File: config.mk
export PLATFORM = asap7
export DESIGN_NAME = orderbook_cmd_sched
export DESIGN_NICKNAME = d
export VERILOG_FILES = /design/src/rtl/orderbook_cmd_sched.sv
export SDC_FILE = /design/constraint.sdc
export NUM_CORES = 1
export LEC_CHECK = 0
export BUFFER_PORTS_ARGS = -buffer_cell BUFx3_ASAP7_75t_R
export CORE_UTILIZATION = 30
export CORNER = BC
export DETAILED_ROUTE_END_ITERATION = 16
export PLACE_DENSITY = 0.62
export SLEW_MARGIN = 20
export SYNTH_ARGS = -nofsm -noshare
export SYNTH_HDL_FRONTEND = slang
export SYNTH_SLANG_ARGS = --single-unit
File: constraint.sdc
# times in ps, capacitances in fF
create_clock -name clk -period 320 [get_ports clk]
set_input_delay 64 -clock clk [delete_from_list [all_inputs] [get_ports clk]]
set_output_delay 64 -clock clk [all_outputs]
set_load 3 [all_outputs]
File: src/rtl/orderbook_cmd_sched.sv
// Round-robin command scheduler for the orderbook op bus with post-add/match drain.
// Optional OB_SCHED_PRIO_EN: port 0 gets strict priority, ports 1..N-1 round-robin.
module orderbook_cmd_sched #(
  parameter int NUM_PORTS    = 4,
  parameter int DATA_SIZE    = 64,
  parameter int FIFO_SIZE    = 64,
  parameter int PRICE_LEVELS = 256,
  parameter int MAX_QUEUES   = 1024,
  parameter int MATCH_LIMIT  = 64,
  localparam int PTR_WIDTH   = $clog2(FIFO_SIZE),
  localparam int PRICE_WIDTH = $clog2(PRICE_LEVELS),
  localparam int PTR_QUEUE   = $clog2(MAX_QUEUES),
  localparam int PORT_W      = $clog2(NUM_PORTS),
  localparam int CMD_W       = 3 + 1 + PRICE_WIDTH + PTR_QUEUE + PTR_WIDTH + DATA_SIZE
) (
  input  logic                       clk,
  input  logic                       reset,
  input  logic [NUM_PORTS-1:0]       req_valid,
  output logic [NUM_PORTS-1:0]       req_ready,
  input  logic [NUM_PORTS*CMD_W-1:0] req_cmd,
  output logic [2:0]                 ob_op_flag,
  output logic                       ob_side,
  output logic [PRICE_WIDTH-1:0]     ob_price,
  output logic [PTR_QUEUE-1:0]       ob_q_index,
  output logic [PTR_WIDTH-1:0]       ob_index,
  output logic [DATA_SIZE-1:0]       ob_data,
  output logic [PORT_W-1:0]          ob_src,
  input  logic                       ob_matching,
  output logic                       busy,
  output logic                       bad_cmd,
  output logic                       match_timeout
);

  localparam int CNT_W = $clog2(MATCH_LIMIT + 1);

  typedef enum logic [1:0] {S_IDLE, S_WAIT, S_MATCH} state_t;

  state_t                 state_q, state_d;
  logic [CNT_W-1:0]       cnt_q, cnt_d;
  logic [PORT_W-1:0]      rr_q, rr_d;
  logic [2:0]             flag_q, flag_d;
  logic                   side_q, side_d;
  logic [PRICE_WIDTH-1:0] price_q, price_d;
  logic [PTR_QUEUE-1:0]   qidx_q, qidx_d;
  logic [PTR_WIDTH-1:0]   idx_q, idx_d;
  logic [DATA_SIZE-1:0]   data_q, data_d;
  logic [PORT_W-1:0]      src_q, src_d;
  logic                   busy_q, busy_d;
  logic                   bad_q, bad_d;
  logic                   to_q, to_d;

  logic                   grant_vld;
  logic [PORT_W-1:0]      grant;
  logic [CMD_W-1:0]       sel;
  logic [2:0]             sel_op;

`ifdef OB_SCHED_PRIO_EN
  int unsigned base;

  // rr_q of 0 (reset or wrap) means "start the 1..N-1 ring at port 1".
  always_comb begin
    grant_vld = 1'b0;
    grant     = '0;
    base      = (rr_q == '0) ? 0 : 32'(rr_q) - 1;
    for (int unsigned k = NUM_PORTS - 1; k > 0; k--) begin
      if (req_valid[PORT_W'(1 + ((base + k - 1) % (NUM_PORTS - 1)))]) begin
        grant_vld = 1'b1;
        grant     = PORT_W'(1 + ((base + k - 1) % (NUM_PORTS - 1)));
      end
    end
    if (req_valid[0]) begin
      grant_vld = 1'b1;
      grant     = '0;
    end
  end
`else
  // Scan from the far end so the nearest valid port at or after rr_q wins last.
  always_comb begin
    grant_vld = 1'b0;
    grant     = '0;
    for (int unsigned k = NUM_PORTS; k > 0; k--) begin
      if (req_valid[PORT_W'((32'(rr_q) + k - 1) % NUM_PORTS)]) begin
        grant_vld = 1'b1;
        grant     = PORT_W'((32'(rr_q) + k - 1) % NUM_PORTS);
      end
    end
  end
`endif

  assign sel    = req_cmd[32'(grant)*CMD_W +: CMD_W];
  assign sel_op = sel[CMD_W-1 -: 3];

  always_comb begin
    state_d   = state_q;
    cnt_d     = cnt_q;
    rr_d      = rr_q;
    flag_d    = 3'b000;
    side_d    = side_q;
    price_d   = price_q;
    qidx_d    = qidx_q;
    idx_d     = idx_q;
    data_d    = data_q;
    src_d     = src_q;
    bad_d     = 1'b0;
    to_d      = to_q;
    req_ready = '0;
    case (state_q)
      S_IDLE: begin
        if (grant_vld) begin
          req_ready[grant] = 1'b1;
`ifdef OB_SCHED_PRIO_EN
          if (grant != '0) rr_d = PORT_W'((32'(grant) + 1) % NUM_PORTS);
`else
          rr_d = PORT_W'((32'(grant) + 1) % NUM_PORTS);
`endif
          if (!sel_op[2]) begin
            bad_d = 1'b1;
          end else begin
            flag_d  = sel_op;
            side_d  = sel[CMD_W-4];
            price_d = sel[CMD_W-5 -: PRICE_WIDTH];
            qidx_d  = sel[DATA_SIZE+PTR_WIDTH +: PTR_QUEUE];
            idx_d   = sel[DATA_SIZE +: PTR_WIDTH];
            data_d  = sel[DATA_SIZE-1:0];
            src_d   = grant;
            if (sel_op[1] == 1'b0) state_d = S_WAIT;
          end
        end
      end
      S_WAIT: begin
        state_d = S_MATCH;
        cnt_d   = '0;
      end
      S_MATCH: begin
        if (!ob_matching) begin
          state_d = S_IDLE;
        end else if (cnt_q < CNT_W'(MATCH_LIMIT)) begin
          flag_d = 3'b101;
          cnt_d  = cnt_q + 1'b1;
        end else begin
          to_d    = 1'b1;
          state_d = S_IDLE;
        end
      end
      default: state_d = S_IDLE;
    endcase
    busy_d = (state_d != S_IDLE);
    if (reset) req_ready = '0;
  end

  always_ff @(posedge clk) begin
    if (reset) begin
      state_q <= S_IDLE;
      cnt_q   <= '0;
      rr_q    <= '0;
      flag_q  <= '0;
      side_q  <= 1'b0;
      price_q <= '0;
      qidx_q  <= '0;
      idx_q   <= '0;
      data_q  <= '0;
      src_q   <= '0;
      busy_q  <= 1'b0;
      bad_q   <= 1'b0;
      to_q    <= 1'b0;
    end else begin
      state_q <= state_d;
      cnt_q   <= cnt_d;
      rr_q    <= rr_d;
      flag_q  <= flag_d;
      side_q  <= side_d;
      price_q <= price_d;
      qidx_q  <= qidx_d;
      idx_q   <= idx_d;
      data_q  <= data_d;
      src_q   <= src_d;
      busy_q  <= busy_d;
      bad_q   <= bad_d;
      to_q    <= to_d;
    end
  end

  assign ob_op_flag    = flag_q;
  assign ob_side       = side_q;
  assign ob_price      = price_q;
  assign ob_q_index    = qidx_q;
  assign ob_index      = idx_q;
  assign ob_data       = data_q;
  assign ob_src        = src_q;
  assign busy          = busy_q;
  assign bad_cmd       = bad_q;
  assign match_timeout = to_q;

endmodule

## Word level (Yosys, flattened, before mapping)

Index checks and enable logic that the tools add are counted.

- Bits in registers: 108
- Input bits: 375
- Output and inout bits: 101

- $add $sub $neg: 10
- $mul: 1
- $lt $le $gt $ge: 7
- Equal/unequal tests: 4
- Shifts and indexed selects: 1
- Muxes and demuxes: 36
- Bitwise operators: 3
- Reductions and logical operators: 9

Operators by type and width:

| cell | count |
|---|---|
| $shiftx 368x10->92 | 1 |
| $mux 2 | 9 |
| $lt 2x3->1 const B | 5 |
| $mux 7 | 2 |
| $pmux 7 s2 | 1 |
| $mux 3 | 4 |
| $mux 4 | 3 |
| $mux 1 | 10 |
| $reduce_and 3->1 | 3 |
| $bmux 1 s2 | 4 |
| $sub 2x1->2 const B | 4 |
| $add 7x1->7 const B | 1 |
| $lt 7x7->1 const B | 1 |
| $mul 2x5->7 const B | 1 |
| $add 2x1->2 const B | 3 |
| $pmux 2 s3 | 1 |
| $pmux 3 s2 | 1 |
| $add 2x2->2 const B | 2 |
| $ne 2x2->1 const B | 2 |
| $reduce_bool 2->1 | 2 |
| $not 1->1 | 3 |
| $reduce_or 3->1 | 1 |
| $demux 1 s2 | 1 |
| $eq 2x1->1 const B | 1 |
| 5 further kinds | 5 |

## Depth between registers and ports, before layout

Gate-level depths: netlist (run 1).

- Depth in word-level cells: 15
- Depth in mapped cells: 8
- Gate-level depth less buffers: 6

## Worst setup path before layout (run 1)

No wires, ideal clock.

- Path kind: in2reg
- From: input port req_valid[1]
- To: register data_q[17], in the netlist ob_data[17]
- Data arrival time: 251.0 ps
- Required time: 310.8 ps
- Slack: 59.8 ps
- Stages on the path: 8
- Buffers on the path: 2
- Path through: OR2x2 > AND2x2 > AOI22x1 > AOI211x1 > OA31x2 > BUFx3 > BUFx6f > AO32x1

- Word-level cells in the longest chain between the ends: 9
- Elaborated cells between the ends (all ways): 19
- Classes of those cells: 1 x mul; 1 x shift; 16 x mux; 1 x reduce/logical

RTL lines:

| element | line | source |
|---|---|---|
| start: declaration | 18 | `input logic [NUM_PORTS-1:0] req_valid,` |
| $bmux 1 s2 | 82 | `if (req_valid[PORT_W'((32'(rr_q) + k - 1) % NUM_PORTS)]) begin` |
| $mux 1 (not written as such) | 82 |  |
| $mux 2 (4 in series) | 82 |  |
| $mul 2x5->7 | 90 | `assign sel = req_cmd[32'(grant)*CMD_W +: CMD_W];` |
| $shiftx 368x10->92 | 90 |  |
| $reduce_and 3->1 (no line) | n/a |  |
| end signal: assignment | 175 | `data_q <= data_d;` |
| end: declaration | 46 | `logic [DATA_SIZE-1:0] data_q, data_d;` |

Several ways; a longest one is shown, not always the timed one. The select of a mux whose other input is x is not followed.
A chain may end at the register's enable or synchronous reset.

## Worst setup path in the final report (run 1)

- From: register rr_q[1]
- To: output port req_ready[2]

- Word-level cells in the longest chain between the ends: 15
- Elaborated cells between the ends (all ways): 32
- Classes of those cells: 8 x add/sub; 2 x order compare; 21 x mux; 1 x reduce/logical

RTL lines:

| element | line | source |
|---|---|---|
| start: declaration | 40 | `logic [PORT_W-1:0] rr_q, rr_d;` |
| start signal: assignment | 169 | `rr_q <= rr_d;` |
| $add 2x1->2 | 82, 84 |  |
| $sub 2x1->2 | 82, 84 |  |
| $bmux 1 s2 | 82 |  |
| $mux 1 (not written as such) | 82 |  |
| $mux 2 (4 in series) | 82 |  |
| $lt 2x3->1 (not written as such) or $ge 2x1->1 (tied branches) | 110 | `req_ready[grant] = 1'b1;` |
| $logic_and 1x1->1 (not written as such) | 110 |  |
| $mux 1 (not written as such) | 110 |  |
| $demux 1 s2 | 110 |  |
| $mux 4 (*) | 109 | `if (grant_vld) begin` |
| $mux 4 (*) | 107 | `case (state_q)` |
| $mux 4 (*) | 148 | `if (reset) req_ready = '0;` |
| end: declaration | 19 | `output logic [NUM_PORTS-1:0] req_ready,` |

Every way passes the cells marked *; elsewhere a longest branch is shown, timed or not. The select of a mux whose other input is x is not followed.

==> results of run 1 <==
==> metal layers <==
metal	track usage, %	up-vias	wire length, um	part of all wire (%)
M7	0	-	0	0
M6	0	0	0	0
M5	6.82	2	418	11
M4	6.28	342	554	15
M3	16.9	841	1500	40
M2	20.8	5396	1320	35
M1	-	4282	-	-
==> cell usage after synthesis <==
master and number:
OAI21x1 5, AND2x2 365, AND3x1 12, BUFx3 1, OA21x2 5, AO221x1 1, BUFx2 79, OA211x2 7
DFFHQNx1 108, AOI22x1 2, NAND3x1 1, OA31x2 2, AO32x1 93, NAND2x1 9, OR3x1 183, OR4x1 7
AO21x1 11, XNOR2x2 1, AOI21x1 6, INVx1 110, AOI211x1 2, AO211x2 3, OR2x2 3, NOR2x1 3
BUFx6f 1
==> worst max-delay path by stage <==
stage / startpoint / endpoint / slack [ps] / depth (start not counted)
finish: rr_q[1] / req_ready[2] / 14 / 6
global route: rr_q[1] / req_ready[2] / 1 / 6
CTS: rr_q[1] / req_ready[2] / 4 / 6
detailed placement: req_valid[1] / req_ready[2] / 29 / 7
global placement: req_valid[1] / req_ready[2] / 30 / 7
floorplan: req_valid[1] / ob_data[17] / 60 / 8
==> metrics by stage <==
stage	setup slack, ps	hold slack (ps)	util, %	cells	instance area, um^2
after floorplan	59.8	46.7	-	1020	110
after global placement	30.2	43.4	42.3	1579	153
after detailed placement	29.5	43.7	42.3	1579	153
after CTS	4.44	19.8	42.8	1594	155
after global routing	0.997	19.6	42.8	1594	155
final	14.3	24.8	42.8	1594	155
==> cells by family (layout without fill, tap and decap cells) <==
family          after synthesis  count (layout)  share of synthesized area, %
flops                       108             108                          28.6
compound gates              137             137                          14.9
simple gates                583             583                          46.5
buf+inv                     191             625                          9.82
xor+xnor                      1               1                         0.146
==> final cells by class <==
class | instances | area, um^2 | share of cell area [%]
Tap cell | 140 | 4.08 | 2.64
Inverter | 110 | 4.81 | 3.11
Clock buffer | 13 | 1.82 | 1.18
Timing Repair Buffer | 500 | 44.7 | 28.9
Sequential cell | 108 | 31.5 | 20.4
Clock inverter | 2 | 0.146 | 0.0942
Multi-Input combinational cell | 721 | 67.7 | 43.7
==> sequential cells by signal (all words and copies together), names as in the netlist <==
name	flops
bad_cmd	1
busy	1
cnt_q	7
match_timeout	1
ob_data	64
ob_index	6
ob_op_flag	3
ob_price	8
ob_q_index	10
ob_side	1
ob_src	2
rr_q	2
state_q	2
==> power by group through the flow <==
stage                     Clock, W  Combinational, W  Sequential, W
final                     0.000326           0.00235        0.00102
after global placement           0           0.00236        0.00105
after global routing      0.000348           0.00247        0.00103
after CTS                 0.000335           0.00236        0.00102
after floorplan                  0           0.00169        0.00104
after detailed placement         0           0.00236        0.00105
==> worst max-delay path, cell delays in order (launching register included) <==
cell and delay [ps]:
DFFHQNx2 55, INVx1 17, AND2x2 20, AOI22x1 24, BUFx4f 30, AND3x1 25
BUFx3 16
==> repair_timing <==
action	CTS	global route
hold endpoints to repair	0	0
gates resized for setup	3	0
setup endpoints to repair	2	0
==> flow_summary.toml, run 1 <==
[routing]
drc = 0
drt_iter0_drc = 161
antenna_left = 0
wirelength_mm = 3.80
vias = 10863
viasPerCell = 6.81
firstDrtPassIters = 4
wl_per_cell_um = 2.38

[clock_network]
max-clock-path-buffers = 2
postCtsSetupBuffers = 0
clk_pin_slew_worst_paths_ps = 22
cts_hold_buf = 0
cts_tree = "built"
clock_sinks = 108
cts.htree.levels = 3
root_buffer = "BUFx4"
clk_latency_ps = 52
cts_buffers = 9

[floorplan]
die-width_um = 21.1
dieArea_um2 = 447
rows = 70
initial_utilization_pct = 30.4
dieHeight_um = 21.1
core_area_um2 = 361
io_pins = 476

[logic_synthesis]
synth_area_um2 = 110
yosysWarningCount = 1
synth_fp_nets = 1395
yosys.cell_types.count = 25
synth_top_area_share_pct = 29.0
ys_seq_elements = 108
postSynthAreaPerCell_um2 = 0.108
ys_seq_area_share_pct = 28.6
synth_top_cell_by_area = "AND2x2"
synth_area_leaders = "AND2x2 29%, DFFHQNx1 29%, OR3x1 15%"
syn_inst = 1020

[placement]
gp_congestion = 0.575
port_buffers = 475
hpwl_mm = 2.97

[hold_path]
whs_path_depth = 2
hp-start = "reset"
min_path_type = "input pin to register"
hold_end = "cnt_q[1]"

[critical_path]
crit_arrival_ps = 242
r2r_cells = 7
criticalPathCategory = "register to output port"
regToRegSetupSlack_ps = 40
startpoint_type = "register"
reg2reg_from = "rr_q[0]"
worstPathRequired_ps = 256
r2r-end = "ob_price[1]"
end_kind = "output port"
crit_fanout = 37

[grt]
overflow = 0
grt_start_max_net_pins = 75
grt_pass1_wl_mm = 5.72
track_usage_pct = 10.2
grt_pass1_vias = 10417

[run]
drv_cap = 0

[sta]
slew_headroom_pct = 46.7
layout_min_cycle_time_ps = 306
worst_slew_pin_slew_ps = 171
rsz0062_at_grt = "false"
period_share_pct = 95.5
slew_viol_final = 0
fmax_mhz = 3270
hold_viol = 0
tns_ps = 0
fin_skew_ps = 3.14
setup_violations = 0

[power]
vdd_drop_max_mv = 5.72
p_int_w = 0.00232
p_per_area_nw_per_um2 = 23900
swShare_pct = 37.4
switchingPower_w = 0.00138
leakage_nw = 118
p_comb_share_pct = 63.6
pwr-share-clk_pct = 8.8
power.total_w = 0.00370
power_frac_seq_pct = 27.6

[finish]
layout_common_cells = "488 x BUFx3, 365 x AND2x2, 183 x OR3x1"
n_fill_cell = 1938
layout_commonest_cell = "BUFx3"
num_antenna_cells = 0
drive_gt1_share_pct = 62.2
area_growth_pct = 40.7
final_net_count = 1825

[status]
outcome = "finished clean"
Note: power is estimated with default switching activity, not from simulation.
==> run 2, diff against run 1 <==
==> config.mk (replaced) <==
export PLATFORM = asap7
export DESIGN_NAME = orderbook_cmd_sched
export DESIGN_NICKNAME = d
export VERILOG_FILES = /design/src/rtl/orderbook_cmd_sched.sv
export SDC_FILE = /design/constraint.sdc
export NUM_CORES = 1
export LEC_CHECK = 0
export CAP_MARGIN = 20
export CORE_UTILIZATION = 30
export CORNER = BC
export DETAILED_ROUTE_END_ITERATION = 16
export DONT_BUFFER_PORTS = 1
export PLACE_DENSITY = 0.5
export SLEW_MARGIN = 15
export SYNTH_ARGS = -nofsm -noshare
export SYNTH_HDL_FRONTEND = slang
export SYNTH_SLANG_ARGS = --single-unit
==> flow_summary.toml, run 2 (same netlist as run 1, synthesis figures left out) <==
[floorplan]
core_area_um2 = 361
initial_utilization_pct = 30.4
dieArea_um2 = 447
dieHeight_um = 21.1
rows = 70
io_pins = 476
die-width_um = 21.1

[placement]
gp_congestion = 0.560
hpwl_mm = 2.62
dp_cells = 1103
placed_area_um2 = 111
port_buffers = 0

[sta]
fmax_mhz = 3400
setup_violations = 0
slew_viol_final = 0
period_share_pct = 91.9
layout_min_cycle_time_ps = 294
tns_ps = 0
slew_headroom_pct = 27.9
worst_slew_pin_slew_ps = 231
rsz0062_at_grt = "false"
whs_ps = 15.7
hold_viol = 0
fin_skew_ps = 4.01

[power]
p_comb_share_pct = 57.1
leakage_nw = 85.5
p_per_area_nw_per_um2 = 29000
vdd_drop_max_mv = 5.41
pwr-share-clk_pct = 11.9
power.total_w = 0.00329
power_frac_seq_pct = 31.0
p_int_w = 0.00199
switchingPower_w = 0.00130
swShare_pct = 39.6

[routing]
wirelength_mm = 3.40
drc = 0
viasPerCell = 7.79
firstDrtPassIters = 4
antenna_left = 0
vias = 8726
wl_per_cell_um = 3.04
drt_iter0_drc = 155

[grt]
grt_pass1_vias = 8349
grt_pass1_wl_mm = 4.94
grt_start_max_net_pins = 73
track_usage_pct = 8.99
overflow = 0

[hold_path]
whs_path_depth = 2
hold_end = "ob_src[1]"
min_path_type = "input pin to register"
hp-start = "reset"

[finish]
layout_commonest_cell = "AND2x2"
area_growth_pct = 3.34
num_antenna_cells = 0
drive_gt1_share_pct = 43.8
largest_reg_flops = 64
final_net_count = 1350
post-route-cell-area_um2 = 114
final_cells = 1120
layout_common_cells = "365 x AND2x2, 183 x OR3x1, 110 x INVx1"
regArea_um2 = 31.5
n_fill_cell = 1710
multi_input_area_um2 = 67.7

[clock_network]
root_buffer = "BUFx4"
postCtsSetupBuffers = 0
max-clock-path-buffers = 2
cts.htree.levels = 3
cts_buffers = 9
cts_resized = 0
clk_latency_ps = 53
cts_hold_buf = 1
clk_pin_slew_worst_paths_ps = 23
clock_sinks = 108
cts_tree = "built"

[status]
outcome = "finished clean"

[critical_path]
slowest_delay_ps = 54
startpoint_type = "register"
worstPathRequired_ps = 372
slowest_stage = "DFFHQNx1"
regToRegSetupSlack_ps = 26
crit_path_cell_trace = "NAND2x1, AND2x2, AOI22x1, BUFx6f, OR3x1, AO32x1"
r2r_cells = 6
cp.buffers_inverters = 1
r2r-end = "ob_data[29]"
end_kind = "register"
reg2reg_from = "rr_q[0]"
crit_arrival_ps = 346
crit_family = "simple AND/OR/NAND/NOR gates"
crit_fanout = 72
criticalPathCategory = "register to register"

[run]
drv_cap = 0
run 2: changes by cell type in the layout (fill, tap and decap cells not counted), sizes merged:
cell  before  now
BUF      513   39
run 2: through the flow:
| step | setup slack, ps | util [%] |
|---|---|---|
| after floorplan | 59.8 | - |
| after global placement | 32.0 | 30.7 |
| after detailed placement | 30.3 | 30.7 |
| after CTS | 21.1 | 31.5 |
| after global routing | 12.0 | 31.5 |
| final | 25.9 | 31.5 |
run 2: worst max-delay path by stage:
stage,start,to,slack (ps),depth (start not counted)
finish,rr_q[0],ob_data[29],26,6
global route,rr_q[0],req_ready[1],12,3
CTS,rr_q[0],req_ready[1],21,3
detailed placement,req_valid[1],ob_price[0],30,7
global placement,req_valid[1],ob_price[2],32,7
floorplan,req_valid[1],ob_data[17],60,8
run 2: final cells by class:
| cell class | count | share of cell area [%] |
|---|---|---|
| Clock buffer | 14 | 2.09 |
| Clock inverter | 2 | 0.167 |
| Inverter | 110 | 4.23 |
| Multi-Input combinational cell | 721 | 59.6 |
| Sequential cell | 108 | 27.7 |
| Tap cell | 140 | 3.59 |
| Timing Repair Buffer | 25 | 2.63 |
run 2: routing by layer:
metal,routed length [um],track usage (%)
M2,1180,17.9
M3,1240,13.8
M4,536,6.42
M5,440,7.23
M6,0,0
M7,0,0
run 2: power by group through the flow:
stage          clock network (W)  logic [W]  registers (W)
2_1_floorplan                  0    0.00169        0.00104
5_1_grt                 0.000417    0.00198        0.00103
6_report                0.000392    0.00188        0.00102
3_5_place_dp                   0    0.00188        0.00105
4_1_cts                 0.000402    0.00189        0.00102
3_3_place_gp                   0    0.00188        0.00105
==> run 3, diff against run 2 <==
--- a/config.mk
+++ b/config.mk
@@ -10,7 +10,7 @@
 export CORNER = BC
 export DETAILED_ROUTE_END_ITERATION = 16
 export DONT_BUFFER_PORTS = 1
-export PLACE_DENSITY = 0.5
+export PLACE_DENSITY_LB_ADDON = 0.25
 export SLEW_MARGIN = 15
 export SYNTH_ARGS = -nofsm -noshare
 export SYNTH_HDL_FRONTEND = slang
==> flow_summary.toml, run 3 (same netlist as run 1, synthesis figures left out) <==
[placement]
hpwl_mm = 2.59
port_buffers = 0
dp_worst_setup_slack_ps = 38.0
gp_congestion = 0.551

[grt]
grt_pass1_wl_mm = 4.91
overflow = 0
track_usage_pct = 8.81
grt_start_max_net_pins = 130
grt_pass1_vias = 8370

[critical_path]
crit_fanout = 97
startpoint_type = "register"
reg2reg_from = "rr_q[0]"
slowest_stage = "DFFHQNx2"
r2r-end = "ob_q_index[3]"
crit_path_cell_trace = "BUFx6f, AO21x1, OA21x2, BUFx10, AND3x4"
end_kind = "output port"
crit_arrival_ps = 246
r2r_cells = 8
criticalPathCategory = "register to output port"
regToRegSetupSlack_ps = 23
worstPathRequired_ps = 256
slowest_delay_ps = 50

[routing]
wl_per_cell_um = 2.99
top_layer_used = "M5"
m2Wirelength_mm = 1.15
viasPerCell = 7.79
wirelength_mm = 3.37
wl_m4_um = 518
drc = 0
drt_iter0_drc = 141
antenna_left = 0
vias = 8756
m3WireLength_mm = 1.29
firstDrtPassIters = 4

[sta]
tns_ps = 0
period_share_pct = 96.9
hold_viol = 0
fmax_mhz = 3220
slew_viol_final = 0
fin_ws_ps = 9.89
worst_slew_pin_slew_ps = 211
slew_headroom_pct = 34.0
layout_min_cycle_time_ps = 310
fin_skew_ps = 3.75
setup_violations = 0

[finish]
multi_input_area_um2 = 68.1
largest_reg_flops = 64
final_net_count = 1356
layout_commonest_cell = "AND2x2"
num_antenna_cells = 0
layout_common_cells = "365 x AND2x2, 183 x OR3x1, 110 x INVx1"
drive_gt1_share_pct = 44.5
regArea_um2 = 31.5
area_growth_pct = 4.14
n_fill_cell = 1726

[hold_path]
min_path_type = "input pin to register"
hold_end = "ob_src[1]"
hp-start = "reset"
whs_path_depth = 2

[power]
p_per_area_nw_per_um2 = 28900
leakage_nw = 86.5
vdd_drop_max_mv = 5.64

[clock_network]
max-clock-path-buffers = 2
cts.htree.levels = 3
cts_tree = "built"
clk_latency_ps = 52
cts_buffers = 9
clk_pin_slew_worst_paths_ps = 23
clock_sinks = 108
root_buffer = "BUFx4"

[floorplan]
initial_utilization_pct = 30.4
core_area_um2 = 361
io_pins = 476
dieArea_um2 = 447
die-width_um = 21.1
dieHeight_um = 21.1
rows = 70

[run]
drv_cap = 0

[status]
outcome = "finished clean"
==> run 3: changes by cell type in the layout (fill, tap and decap cells not counted) <==
cell      before  now
AND3x1        11    8
INVx5          0    1
BUFx12         0    1
BUFx3         10   18
BUFx16f        0    1
BUFx6f        14    8
AND3x4         0    3
INVx6          1    0
INVx3          1    0
DFFHQNx2       0    2
DFFHQNx1     108  106
BUFx10         0    1
==> run 3: worst max path at each step <==
stage	endpoint	cells after the start	slack, ps	from
6_report	req_ready[3]	5	10	rr_q[0]
5_1_grt	req_ready[3]	5	-3	rr_q[0]
4_1_cts	req_ready[2]	5	1	rr_q[0]
3_5_place_dp	ob_price[6]	7	38	req_valid[1]
3_3_place_gp	ob_data[28]	7	41	req_valid[1]
2_1_floorplan	ob_data[17]	8	60	req_valid[1]
==> run 3: what timing repair did <==
item | in CTS | in global routing
cloned | 0 | 1
hold endpoints to repair | 6 | 1
gates resized for setup | 1 | 9
pin swaps | 0 | 3
setup buffers | 0 | 8
hold buffers | 1 | 1
endpoints found under the setup margin | 2 | 4
==> run 3: critical path: cells and delay by family (launching register included) <==
kind / cells / cell delay [ps]
AO/OA/AOI/OAI: 2 / 45
buffers and inverters: 2 / 38
flip-flops: 1 / 50
AND/OR/NAND/NOR: 1 / 40
==> run 3: report_power, final <==
group	switching [W]	internal (W)	total [W]
clock network	0.000176	0.000178	0.000354
registers	0.0000730	0.000948	0.00102
logic	0.00105	0.000882	0.00193
total	0.00130	0.00201	0.00331
==> run 3: final cells by class <==
class | instances | share of cell area [%]
clock inverters | 1 | 0.0891
flip-flops and latches | 108 | 27.5
repair buffers | 31 | 3.36
multi-input cells | 721 | 59.4
clock buffers | 13 | 1.83
well taps | 140 | 3.56
inverters | 110 | 4.20
==> run 3: stage by stage <==
step	area (um^2)	utilization [%]	hold slack [ps]	cells	power (W)
4_1_cts	113	31.3	0.0105	1114	0.00327
3_5_place_dp	111	30.6	48.3	1099	0.00293
6_report	115	31.7	14.6	1124	0.00331
2_1_floorplan	110	-	46.7	1020	0.00273
3_3_place_gp	111	30.6	47.6	1099	0.00293
5_1_grt	115	31.7	9.04	1124	0.00344
==> run 3: per-layer routing <==
layer | global-route usage, % | up-vias
M1 | - | 3343
M2 | 17.7 | 4294
M3 | 14.2 | 812
M4 | 6.02 | 307
M5 | 6.38 | 0
M6 | 0 | 0
M7 | 0 | -
